`src/rtl/router_out_fifo.sv`:
```
// router_out_fifo: per-destination output FIFO of the 1x3 router with packet-boundary tracking.
// Define ROUTER_FIFO_TIMEOUT_EN to build the idle-timeout auto-flush.

module router_out_fifo #(
  parameter int DEPTH   = 16,
  parameter int WIDTH   = 8,
  parameter int TIMEOUT = 30
) (
  input  logic             clk,
  input  logic             rstn,
  input  logic             soft_rst,
  input  logic             write_enb,
  input  logic             lfd_state,
  input  logic [WIDTH-1:0] data_in,
  input  logic             read_enb,
  output logic [WIDTH-1:0] dout,
  output logic             valid_out,
  output logic             full,
  output logic             empty,
  output logic             timeout_flush
);
  localparam int AW = $clog2(DEPTH);
  localparam logic [AW:0] FULL_L = (AW+1)'(DEPTH);

  logic [WIDTH:0]   mem_q [DEPTH];
  logic [AW-1:0]    wr_ptr_q, wr_ptr_d, rd_ptr_q, rd_ptr_d;
  logic [AW:0]      occ_q, occ_d;
  logic [6:0]       pkt_cnt_q, pkt_cnt_d;
  logic [WIDTH-1:0] dout_q, dout_d;
  logic [WIDTH:0]   rd_entry_s;
  logic             wr_acc_s, rd_acc_s, tmo_fire_s, flush_s;

  assign empty      = (occ_q == {(AW+1){1'b0}});
  assign full       = (occ_q == FULL_L);
  assign valid_out  = !empty;
  assign dout       = dout_q;
  // A full FIFO drops the write even when a read frees a slot in the same cycle.
  assign wr_acc_s   = write_enb && !full;
  assign rd_acc_s   = read_enb && !empty;
  assign flush_s    = soft_rst || tmo_fire_s;
  assign rd_entry_s = mem_q[rd_ptr_q];

  // Next-state for pointers, occupancy, read data and packet counter.
  always_comb begin
    wr_ptr_d  = wr_ptr_q;
    rd_ptr_d  = rd_ptr_q;
    occ_d     = occ_q;
    pkt_cnt_d = pkt_cnt_q;
    dout_d    = dout_q;
    if (flush_s) begin
      wr_ptr_d  = {AW{1'b0}};
      rd_ptr_d  = {AW{1'b0}};
      occ_d     = {(AW+1){1'b0}};
      pkt_cnt_d = 7'd0;
      dout_d    = {WIDTH{1'b0}};
    end else begin
      if (wr_acc_s) begin
        wr_ptr_d = wr_ptr_q + 1'b1;
      end else begin
        wr_ptr_d = wr_ptr_q;
      end
      if (rd_acc_s) begin
        rd_ptr_d = rd_ptr_q + 1'b1;
        dout_d   = rd_entry_s[WIDTH-1:0];
        // Header byte carries payload length in [7:2]; +1 accounts for the parity byte.
        if (rd_entry_s[WIDTH]) begin
          pkt_cnt_d = {1'b0, rd_entry_s[7:2]} + 7'd1;
        end else if (pkt_cnt_q != 7'd0) begin
          pkt_cnt_d = pkt_cnt_q - 7'd1;
        end else begin
          pkt_cnt_d = 7'd0;
        end
      end else begin
        rd_ptr_d  = rd_ptr_q;
        dout_d    = dout_q;
        pkt_cnt_d = pkt_cnt_q;
      end
      case ({wr_acc_s, rd_acc_s})
        2'b10:   occ_d = occ_q + 1'b1;
        2'b01:   occ_d = occ_q - 1'b1;
        default: occ_d = occ_q;
      endcase
    end
  end

  // Control state registers.
  always_ff @(posedge clk) begin
    if (!rstn) begin
      wr_ptr_q  <= {AW{1'b0}};
      rd_ptr_q  <= {AW{1'b0}};
      occ_q     <= {(AW+1){1'b0}};
      pkt_cnt_q <= 7'd0;
      dout_q    <= {WIDTH{1'b0}};
    end else begin
      wr_ptr_q  <= wr_ptr_d;
      rd_ptr_q  <= rd_ptr_d;
      occ_q     <= occ_d;
      pkt_cnt_q <= pkt_cnt_d;
      dout_q    <= dout_d;
    end
  end

  // Storage array; the header flag rides in the top bit of each entry.
  always_ff @(posedge clk) begin
    if (rstn && !flush_s && wr_acc_s) begin
      mem_q[wr_ptr_q] <= {lfd_state, data_in};
    end
  end

`ifdef ROUTER_FIFO_TIMEOUT_EN
  localparam logic [4:0] TMO_L = 5'(TIMEOUT);
  logic [4:0] tmo_q, tmo_d;
  logic       tflush_q, tflush_d;

  assign tmo_fire_s    = (tmo_q == TMO_L);
  assign timeout_flush = tflush_q;

  // Idle counter: soft_rst keeps it, the emptied FIFO then clears it.
  always_comb begin
    tmo_d    = tmo_q;
    tflush_d = 1'b0;
    if (soft_rst) begin
      tmo_d    = tmo_q;
      tflush_d = 1'b0;
    end else if (tmo_fire_s) begin
      tmo_d    = 5'd0;
      tflush_d = 1'b1;
    end else if (rd_acc_s || empty) begin
      tmo_d = 5'd0;
    end else if (valid_out && !read_enb) begin
      tmo_d = tmo_q + 5'd1;
    end else begin
      tmo_d = tmo_q;
    end
  end

  // Timeout registers.
  always_ff @(posedge clk) begin
    if (!rstn) begin
      tmo_q    <= 5'd0;
      tflush_q <= 1'b0;
    end else begin
      tmo_q    <= tmo_d;
      tflush_q <= tflush_d;
    end
  end
`else
  assign tmo_fire_s    = 1'b0;
  assign timeout_flush = 1'b0;
`endif

  router_out_fifo_chk #(.TIMEOUT(TIMEOUT)) u_chk (
    .clk          (clk),
    .rstn         (rstn),
    .soft_rst     (soft_rst),
    .pkt_cnt_i    (pkt_cnt_q),
    .timeout_flush(timeout_flush)
  );
endmodule

// Property checker for the packet counter and the timeout pulse.
module router_out_fifo_chk #(
  parameter int TIMEOUT = 30
) (
  input logic       clk,
  input logic       rstn,
  input logic       soft_rst,
  input logic [6:0] pkt_cnt_i,
  input logic       timeout_flush
);
  localparam bit TMO_OK = (TIMEOUT > 0) && (TIMEOUT < 32);

  a_tmo_range: assert property (@(posedge clk) TMO_OK);
  a_flush_clears_pkt: assert property (@(posedge clk) (!rstn || soft_rst) |=> (pkt_cnt_i == 7'd0));
  a_pkt_range: assert property (@(posedge clk) disable iff (!rstn) pkt_cnt_i <= 7'd64);
  a_tmo_pulse: assert property (@(posedge clk) disable iff (!rstn) timeout_flush |=> !timeout_flush);
endmodule

```
`config.mk`:
```
export PLATFORM = asap7
export DESIGN_NAME = router_out_fifo
export DESIGN_NICKNAME = d
export VERILOG_FILES = /design/src/rtl/router_out_fifo.sv
export SDC_FILE = /design/constraint.sdc
export NUM_CORES = 1
export LEC_CHECK = 0
export BUFFER_PORTS_ARGS = -buffer_cell BUFx4_ASAP7_75t_R
export CAP_MARGIN = 20
export CORE_ASPECT_RATIO = 1.1
export CORE_MARGIN = 1.5
export CORE_UTILIZATION = 40
export CORNER = TC
export CTS_CLUSTER_DIAMETER = 30
export DETAILED_ROUTE_END_ITERATION = 8
export GPL_TIMING_DRIVEN = 0
export PLACE_DENSITY_LB_ADDON = 0.12
export SETUP_SLACK_MARGIN = 50.0
export SYNTH_ARGS = -nofsm -noshare
export SYNTH_HDL_FRONTEND = slang
export SYNTH_SLANG_ARGS = --single-unit
```
`constraint.sdc`:
```
# times in ps, capacitances in fF
create_clock -name clk -period 360 [get_ports clk]
set_clock_uncertainty 15 [all_clocks]
set_input_delay 18 -clock clk [delete_from_list [all_inputs] [get_ports clk]]
set_output_delay 18 -clock clk [all_outputs]
set_load 5 [all_outputs]
```
# --- After elaboration in Yosys (flattened, before gate mapping) ---
# Memory sizes are Yosys's and may differ from the RTL's. A register that Yosys moved wholly into a read port is not among the register bits.
# Index checks and enable logic that the tools add are counted.
# W data, S select, Z words.
totals:
  in_bits: 14
  elab_cells: 25
  n_memories: 1
  register_bits: 13
  ram_bits: 144
  output_inout_bits: 12
mem_list:
  columns: ["memory", "words", "word_bits", "read_ports", "rd_ports_with_merged_regs", "write_ports", "line", "text"]
  rows:
  - ["mem_q", 16, 9, 1, 1, 1, "25", "logic [WIDTH:0] mem_q [DEPTH];"]
op_classes:
  n_addsub: 4
  reduce_logical: 10
  n_bitwise: 1
  n_eq_ne: 3
  mux: 3
ops:
  columns: ["operator", "n"]
  rows:
  - ["$pmux W5 S2", 1]
  - ["$add A4 B1 Y4 const B", 2]
  - ["$add A5 B1 Y5 const B", 1]
  - ["$eq A5 B5 Y1 const B", 1]
  - ["$logic_not A5 Y1", 1]
  - ["$sub A5 B1 Y5 const B", 1]
  - ["$logic_and A1 B1 Y1", 4]
  - ["$logic_not A1 Y1", 3]
  - ["$eq A2 B1 Y1 const B", 1]
  - ["$eq A2 B2 Y1 const B", 1]
  - ["$mux W1", 2]
  - ["$reduce_bool A2 Y1", 1]
  - ["$reduce_or A2 Y1", 1]
  - ["$not A1 Y1", 1]

# --- Logic depth before layout (Yosys ltp) ---
# Gate-level depths: netlist of run 1.
logic_depth:
  word_depth: 6
  mapped_depth: 11
  mapped_depth_nobuf: 10

# --- Worst setup path before layout of run 1 ---
# OpenSTA, ideal clock, no wires.
synth_path:
  kind: "register to register"
  from: "register occ_q[2]"
  to: "register occ_q[3]"
  period_less_slack_ps: 393.1
  t_required_ps: 325.5
  path_buffers: 1
  setup_ps: 19.5
  setup_slack_ps: -33.1
  t_arrival_ps: 358.6
  path_stages_with_launch: 12
  path_cell_list: "DFFHQNx1 -> AND5x2 -> NOR2x1 -> BUFx2 -> AND2x2 -> FAx1 -> INVx1 -> FAx1 -> INVx1 -> OR3x1 -> NAND2x1 -> AO21x1"
synth_between:
  elab_chain_len: 5
  word_cells_on_any_way: 12
  classes_between: "add/sub: 2; eq/ne: 3; mux: 1; reduce/logical: 6"
synth_lines:
  columns: ["element", "line", "text"]
  rows:
  - ["start, declared", "27", "logic [AW:0] occ_q, occ_d;"]
  - ["start signal, assigned", "91", "occ_q <= {(AW+1){1'b0}};"]
  - ["$logic_not A5 Y1 *", "33", "assign empty = (occ_q == {(AW+1){1'b0}});"]
  - ["net empty", "19", "output logic empty,"]
  - ["$logic_not A1 Y1 *", "39", "assign rd_acc_s = read_enb && !empty;"]
  - ["$logic_and A1 B1 Y1 *", "39", null]
  - ["$eq A2 B1 Y1 / $eq A2 B2 Y1 (equally long branches)", "78", "case ({wr_acc_s, rd_acc_s})"]
  - ["$pmux W5 S2 / $reduce_bool A2 Y1 (equally long branches)", null, null]
# The timed path passes the listed nets; every way through them passes the cells marked *.
# A chain may end at the register's enable or synchronous reset.

# --- Final worst setup path of run 1 ---
layout_path:
  from: "register occ_q[1]"
  to: "register occ_q[3]"
layout_between:
  elab_chain_len: 5
  word_cells_on_any_way: 12
  classes_between: "add/sub: 2; eq/ne: 3; mux: 1; reduce/logical: 6"
layout_lines:
  columns: ["element", "line"]
  rows:
  - ["$eq A5 B5 Y1 / $logic_not A5 Y1 (equally long branches)", "34, 33"]
  - ["$logic_not A1 Y1 (on tied branches)", "38, 39"]
  - ["$logic_and A1 B1 Y1 (on tied branches)", "38, 39"]
  - ["$eq A2 B1 Y1 / $eq A2 B2 Y1 (equally long branches)", "78"]
  - ["$pmux W5 S2 / $reduce_bool A2 Y1 (equally long branches)", null]
# Several ways; a longest one is shown, not always the timed one.

==> run summary, run 1 <==
cell count after synthesis - 793
nets@finish - 966
setup tns final - 0 ps
routed via count - 7635
clk slew on worst S/H paths - 17 ps
Initial Util - 40.9%
Leak - 164 nW
Worst-Skew Late Latency - 88 ps
post-synth net total - 809
WP buf/inv - 3
synthesized area - 103 sq um
M3 Wirelength - 1320 um
drt initial violations - 156
total I/O pin count - 26
Slowest cell on crit path - DFFHQNx1
commonest cells after routing, fill and taps aside - 148 x DFFHQNx1, 145 x AO21x1, 71 x NOR2x2
core area - 251 sq um
type of origin of the critical path - flip-flop
CP required - 428 ps
peak supply drop - 4.06 mV
final period utilization - 98.6%
M4 routed WL - 181 um
Top FF cell, synth - DFFHQNx1
status - complete, no violations
port bufs - 23
GRT Resource Usage Total - 8.41%
# rows - 61
Synth Register Bits - 149
Min Hold Slack - 2.57 ps
CTS HTree Levels - 4
Placer Congestion - 0.599
RSZ-0062 raised after global routing - true
post-synthesis cell type count - 31
Worst Path Max Fanout - 3
Worst Path Arrival - 423 ps
vias in the first global route - 6638
routed length per instance - 2.43 um
number of CTS-inserted buffers - 17
Post-DP HPWL - 1810 um
worst-path cell chain - AND5x2, NOR2x2, BUFx6f, AND2x4, FAx1, INVx1, FAx1, INVx1, OR3x1, AND4x1, AO21x1
Area growth syn-to-layout - 32.5%
Final Max Slew Viols - 0
Peak Freq - 2820 MHz
TritonCTS Sinks - 149
sequential element share of the synthesized area - 42.3%
Final Instance Area - 136 sq um
commonest non-fill, non-tap cell in the layout - DFFHQNx1
Via-to-Cell Ratio - 7.04
pwr dens - 9250 nW/um^2
CP Capture Type - flip-flop
total grt overflow - 0
syn avg cell area - 0.129 sq um
Finish-stage setup viols - 0
largest net degree at the start of global routing - 17
clk buf depth - 2
TritonCTS clock tree - done
# diodes - 0
placed inst area - 109 sq um
first-pass GRT wire length - 3780 um
CTS Root Buffer Type - BUFx4
Min-Delay Path Class - input port to flip-flop
Die Area - 362 sq um
Tmin final - 355 ps
Die X - 18.3 um
slew margin rel. - 75.5%
critical path type - flip-flop to flip-flop
Fin. Hold Viols - 0
chip height - 19.8 um
Top Family by Delay on Critical Path - simple AND/OR/NAND/NOR gates
number of nets with antenna violations after routing - 0
share of layout cells above drive strength 1 - 46.7%
Power, Total - 1.26 mW
Fillers - 1244
Pre-antenna DRT Iters - 4
Post-route DRC - 0
Max stage delay on crit path - 62 ps
yosys warns - 1
routed wire length - 2640 um
slew of the pin with the lowest slew margin - 78.4 ps
Max Cap Violations - 0
asr flop ratio synth - 0%
M2 WL - 1090 um
[final cells by class]
class | count | area, sq um | share of cell area, %
clock inverters | 8 | 1.06 | 0.783
well taps | 122 | 3.56 | 2.62
clock buffers | 24 | 5.19 | 3.82
plain buffers | 67 | 8.68 | 6.38
inverters | 69 | 3.03 | 2.23
tie cells | 1 | 0.0437 | 0.0322
repair buffers | 138 | 16.4 | 12.0
multi-input cells | 507 | 54.6 | 40.1
flip-flops and latches | 149 | 43.5 | 32.0
[final timing paths]
path | start | cells past startpoint | endpoint | slack (ps)
setup reg to reg | occ_q[1] | 11 | occ_q[3] | 5
hold / removal | soft_rst | 5 | occ_q[4] | 3
hold reg to reg | mem_q[10][0] | 1 | mem_q[10][0] | 38
setup / recovery | occ_q[1] | 11 | occ_q[3] | 5
[repair_timing]
action                                  in CTS  in global routing
setup buffers                               23                 54
hold endpoints to repair                   108                  0
endpoints found under the setup margin      31                114
hold buffers                                28                  0
pin swaps                                    7                 20
gates resized for setup                     13                189
cloned                                       1                  9
[kinds of logic (layout without fill, tap and decap cells)]
logic type | after synthesis | in the layout | synth area share (%)
AND/OR/NAND/NOR | 249 | 249 | 21.7
AO/OA/AOI/OAI | 250 | 250 | 25.3
flip-flops | 149 | 149 | 42.3
XOR/XNOR | 6 | 6 | 0.938
adder cells (fa/ha/maj) | 2 | 2 | 0.398
other | 1 | 1 | 0.0426
buffers and inverters | 136 | 306 | 9.22
[flip-flops by register name (all words and copies together) (netlist names)]
signal	count
occ_q	5
wr_ptr_q	4
rd_ptr_q	4
dout	8
mem_q	128
[worst min-delay path: stages]
cell and delay [ps]:
BUFx2 13, BUFx4 21, INVx1 19, AND3x1 23, AO21x2 22
[per-layer routing]
layer	part of all wire (%)	track usage, %
M7	0	0
M4	6.9	1.93
M5	1.7	1.86
M2	41	20.1
M3	50	17.0
M6	0	0
[Yosys cell counts, types with 3 or more instances]
master    instances  share of area, %
DFFHQNx1        149                42
AO21x1          146                12
NOR2x1          103               8.8
INVx1            69               2.9
NAND2x1          58               4.9
OA211x2          51               5.8
AND2x2           37               3.2
BUFx2            34               2.4
OA21x2           22               2.2
BUFx6f           17               2.4
OR3x1            16               1.4
AND3x1           14               1.2
BUFx3            13               1.1
AOI221x1         12               2.4
AND4x1           11               1.1
AO221x1           6              0.85
XNOR2x2           6              0.94
OA33x2            4              0.57
OR2x2             4              0.34
AO21x2            3              0.30
BUFx4f            3              0.34
OAI21x1           3              0.34
[metrics by stage]
step                      util (%)  instances  setup WS [ps]
final                         54.2       1085           5.14
after global placement        43.4        938          -16.9
after CTS                     47.9       1022           4.91
after detailed placement      43.4        938          -22.7
after global routing          54.2       1085          -7.55
after floorplan                  -        793          -15.7
[power breakdown]
group	switching [mW]	internal, mW	total, mW
sequential	0.0204	0.527	0.547
combinational	0.0806	0.100	0.181
clock	0.214	0.316	0.530
total	0.315	0.942	1.26
(Power assumes the default switching activity.)
==> run 2, diff against run 1 <==
--- a/config.mk
+++ b/config.mk
@@ -15,7 +15,7 @@
 export DETAILED_ROUTE_END_ITERATION = 8
 export GPL_TIMING_DRIVEN = 0
 export PLACE_DENSITY_LB_ADDON = 0.12
-export SETUP_SLACK_MARGIN = 50.0
+export SETUP_SLACK_MARGIN = 2.0
 export SYNTH_ARGS = -nofsm -noshare
 export SYNTH_HDL_FRONTEND = slang
 export SYNTH_SLANG_ARGS = --single-unit
==> run 2 against run 1 <==
Clock-buffer cell count is 3 lower. First-iteration DRC count is 8.3% lower. Sequential share of layout area is 4.9 points higher. Cell count is 6.2% lower. Critical path type unchanged. Cell area is 13% lower. Sequential power is 0.9% lower. Critical path depth is 5 lower. Combinational power is 11% lower. Clock power is 11% lower. Core utilization is 7.2 points lower. Worst hold slack better by 1.7 ps. Critical endpoint is now dout[6].
==> run summary, run 2 (synthesis gave the netlist of run 1 again) <==
pwr dens - 9980 nW/um^2 (+7.9%)
Peak Freq - 2870 MHz (+2.0%)
area of the multi-input gates - 49.8 sq um (-8.8%)
max FFs per register - 128 (unchanged)
number of nets with antenna violations after routing - 0 (unchanged)
Max Cap Violations - 0 (unchanged)
vias in the first global route - 6715 (+1.2%)
largest net degree at the start of global routing - 17 (unchanged)
slew margin rel. - 72.4% (-3.1 points)
clk slew on worst S/H paths - 17 ps (about the same)
critical path type - flip-flop to flip-flop
CP Capture Type - flip-flop
port bufs - 23 (unchanged)
Die Area - 362 sq um (unchanged)
peak supply drop - 3.19 mV (-21%)
CP required - 423 ps (-5 ps)
routed length per instance - 2.45 um (+0.81%)
final period utilization - 96.6% (-1.9 points)
Post-route DRC - 0 (unchanged)
slew of the pin with the lowest slew margin - 88.5 ps (+10.1 ps)
Fillers - 1290 (+3.7%)
Placer Congestion - 0.586 (-2.1%)
Min-Delay Path Class - input port to flip-flop
TritonCTS Sinks - 149 (unchanged)
routed wire length - 2500 um (-5.4%)
Area growth syn-to-layout - 14.8%
# rows - 61 (unchanged)
Tmin final - 348 ps (-7.01 ps)
core area - 251 sq um (unchanged)
Min Hold Slack - 4.26 ps (+1.69 ps)
slack of the critical path - 12.1 ps (+7.01 ps)
Initial Util - 40.9% (unchanged)
Final Max Slew Viols - 0 (unchanged)
clk buf depth - 2 (unchanged)
M3 Wirelength - 1230 um (-7.3%)
Fin. Hold Viols - 0 (unchanged)
Reg2Reg Depth - 6 (-5)
placed inst area - 109 sq um (unchanged)
GRT Resource Usage Total - 8.36% (-0.050 points)
Reg area - 43.4 sq um (about the same)
total grt overflow - 0 (unchanged)
drt initial violations - 143 (-8.3%)
commonest cells after routing, fill and taps aside - 149 x DFFHQNx1, 145 x AO21x1, 102 x NOR2x1
type of origin of the critical path - flip-flop
share of layout cells above drive strength 1 - 33.6% (-13 points)
Finish-stage setup viols - 0 (unchanged)
CTS Root Buffer Type - BUFx4
TritonCTS clock tree - done
Worst-Skew Late Latency - 86 ps (-2 ps)
routed via count - 7256 (-5.0%)
M4 routed WL - 188 um (+3.9%)
Worst Path Max Fanout - 10 (+7)
DR top layer - M5
Worst Path Arrival - 411 ps (-12 ps)
Die X - 18.3 um (unchanged)
first-pass GRT wire length - 3740 um (-1.1%)
chip height - 19.8 um (unchanged)
commonest non-fill, non-tap cell in the layout - DFFHQNx1
status - complete, no violations
total I/O pin count - 26 (unchanged)
RSZ-0062 raised after global routing - false
Via-to-Cell Ratio - 7.13 (+1.3%)
nets@finish - 899 (-6.9%)
CTS HTree Levels - 4 (unchanged)
Reg with most FFs - mem_q
Place WS - -20.1 ps (+2.60 ps)
Final Instance Area - 118 sq um (-13%)
# diodes - 0 (unchanged)
setup tns final - 0 ps (unchanged)
Post-DP HPWL - 1800 um (-0.44%)
hold path depth - 5 (unchanged)
Leak - 120 nW (-27%)
M2 WL - 1030 um (-5.8%)
number of CTS-inserted buffers - 17 (unchanged)
Pre-antenna DRT Iters - 4 (unchanged)
run 2: layer usage:
layer	GRT usage (%)	vias up
M4	2.07	45
M7	0	-
M1	-	2845
M2	19.4	3992
M6	0	0
M3	17.2	374
M5	1.91	0
run 2: timing repair:
item                                   4_1_cts  5_1_grt
endpoints found under the hold margin      114        0
pin swaps                                    5        4
gates cloned                                 0        0
gates resized for setup                      1        0
setup buffers                               11        2
hold buffers                                36        0
setup endpoints to repair                    3        1
run 2: final timing paths:
check	from	endpoint	slack, ps
max	rd_ptr_q[2]	dout[6]	12
min	rstn	occ_q[4]	4
max reg2reg	rd_ptr_q[2]	dout[6]	12
min reg2reg	mem_q[10][0]	mem_q[10][0]	38
run 2: power by group:
group / internal, mW / switching, mW / leakage (nW) / total [mW]
combinational: 0.0846 / 0.0767 / 80.6 / 0.161
sequential: 0.527 / 0.0156 / 32.2 / 0.542
clock: 0.258 / 0.214 / 7.58 / 0.473
total: 0.870 / 0.307 / 120 / 1.18
run 2: area by class of cell:
type / count / share of cell area, %
Multi-Input combinational cell: 507 / 42.3
Sequential cell: 149 / 36.9
Buffer: 66 / 5.41
Timing Repair Buffer: 72 / 5.18
Clock buffer: 21 / 3.56
Tap cell: 122 / 3.02
Inverter: 69 / 2.56
Clock inverter: 11 / 1.09
Tie cell: 1 / 0.0371
run 2: worst max-delay path, cell delays in order (launching register included):
cell	delay, ps
DFFHQNx1	86
INVx1	42
BUFx3	40
OA211x2	44
OR3x1	36
AO221x1	32
OA211x2	38
run 2: through the flow:
step	util [%]	cells	total power, mW
after floorplan	-	793	0.675
after global placement	43.4	938	0.706
after detailed placement	43.4	938	0.707
after CTS	46.9	1016	1.18
after global routing	47.0	1018	1.20
final	47.0	1018	1.18
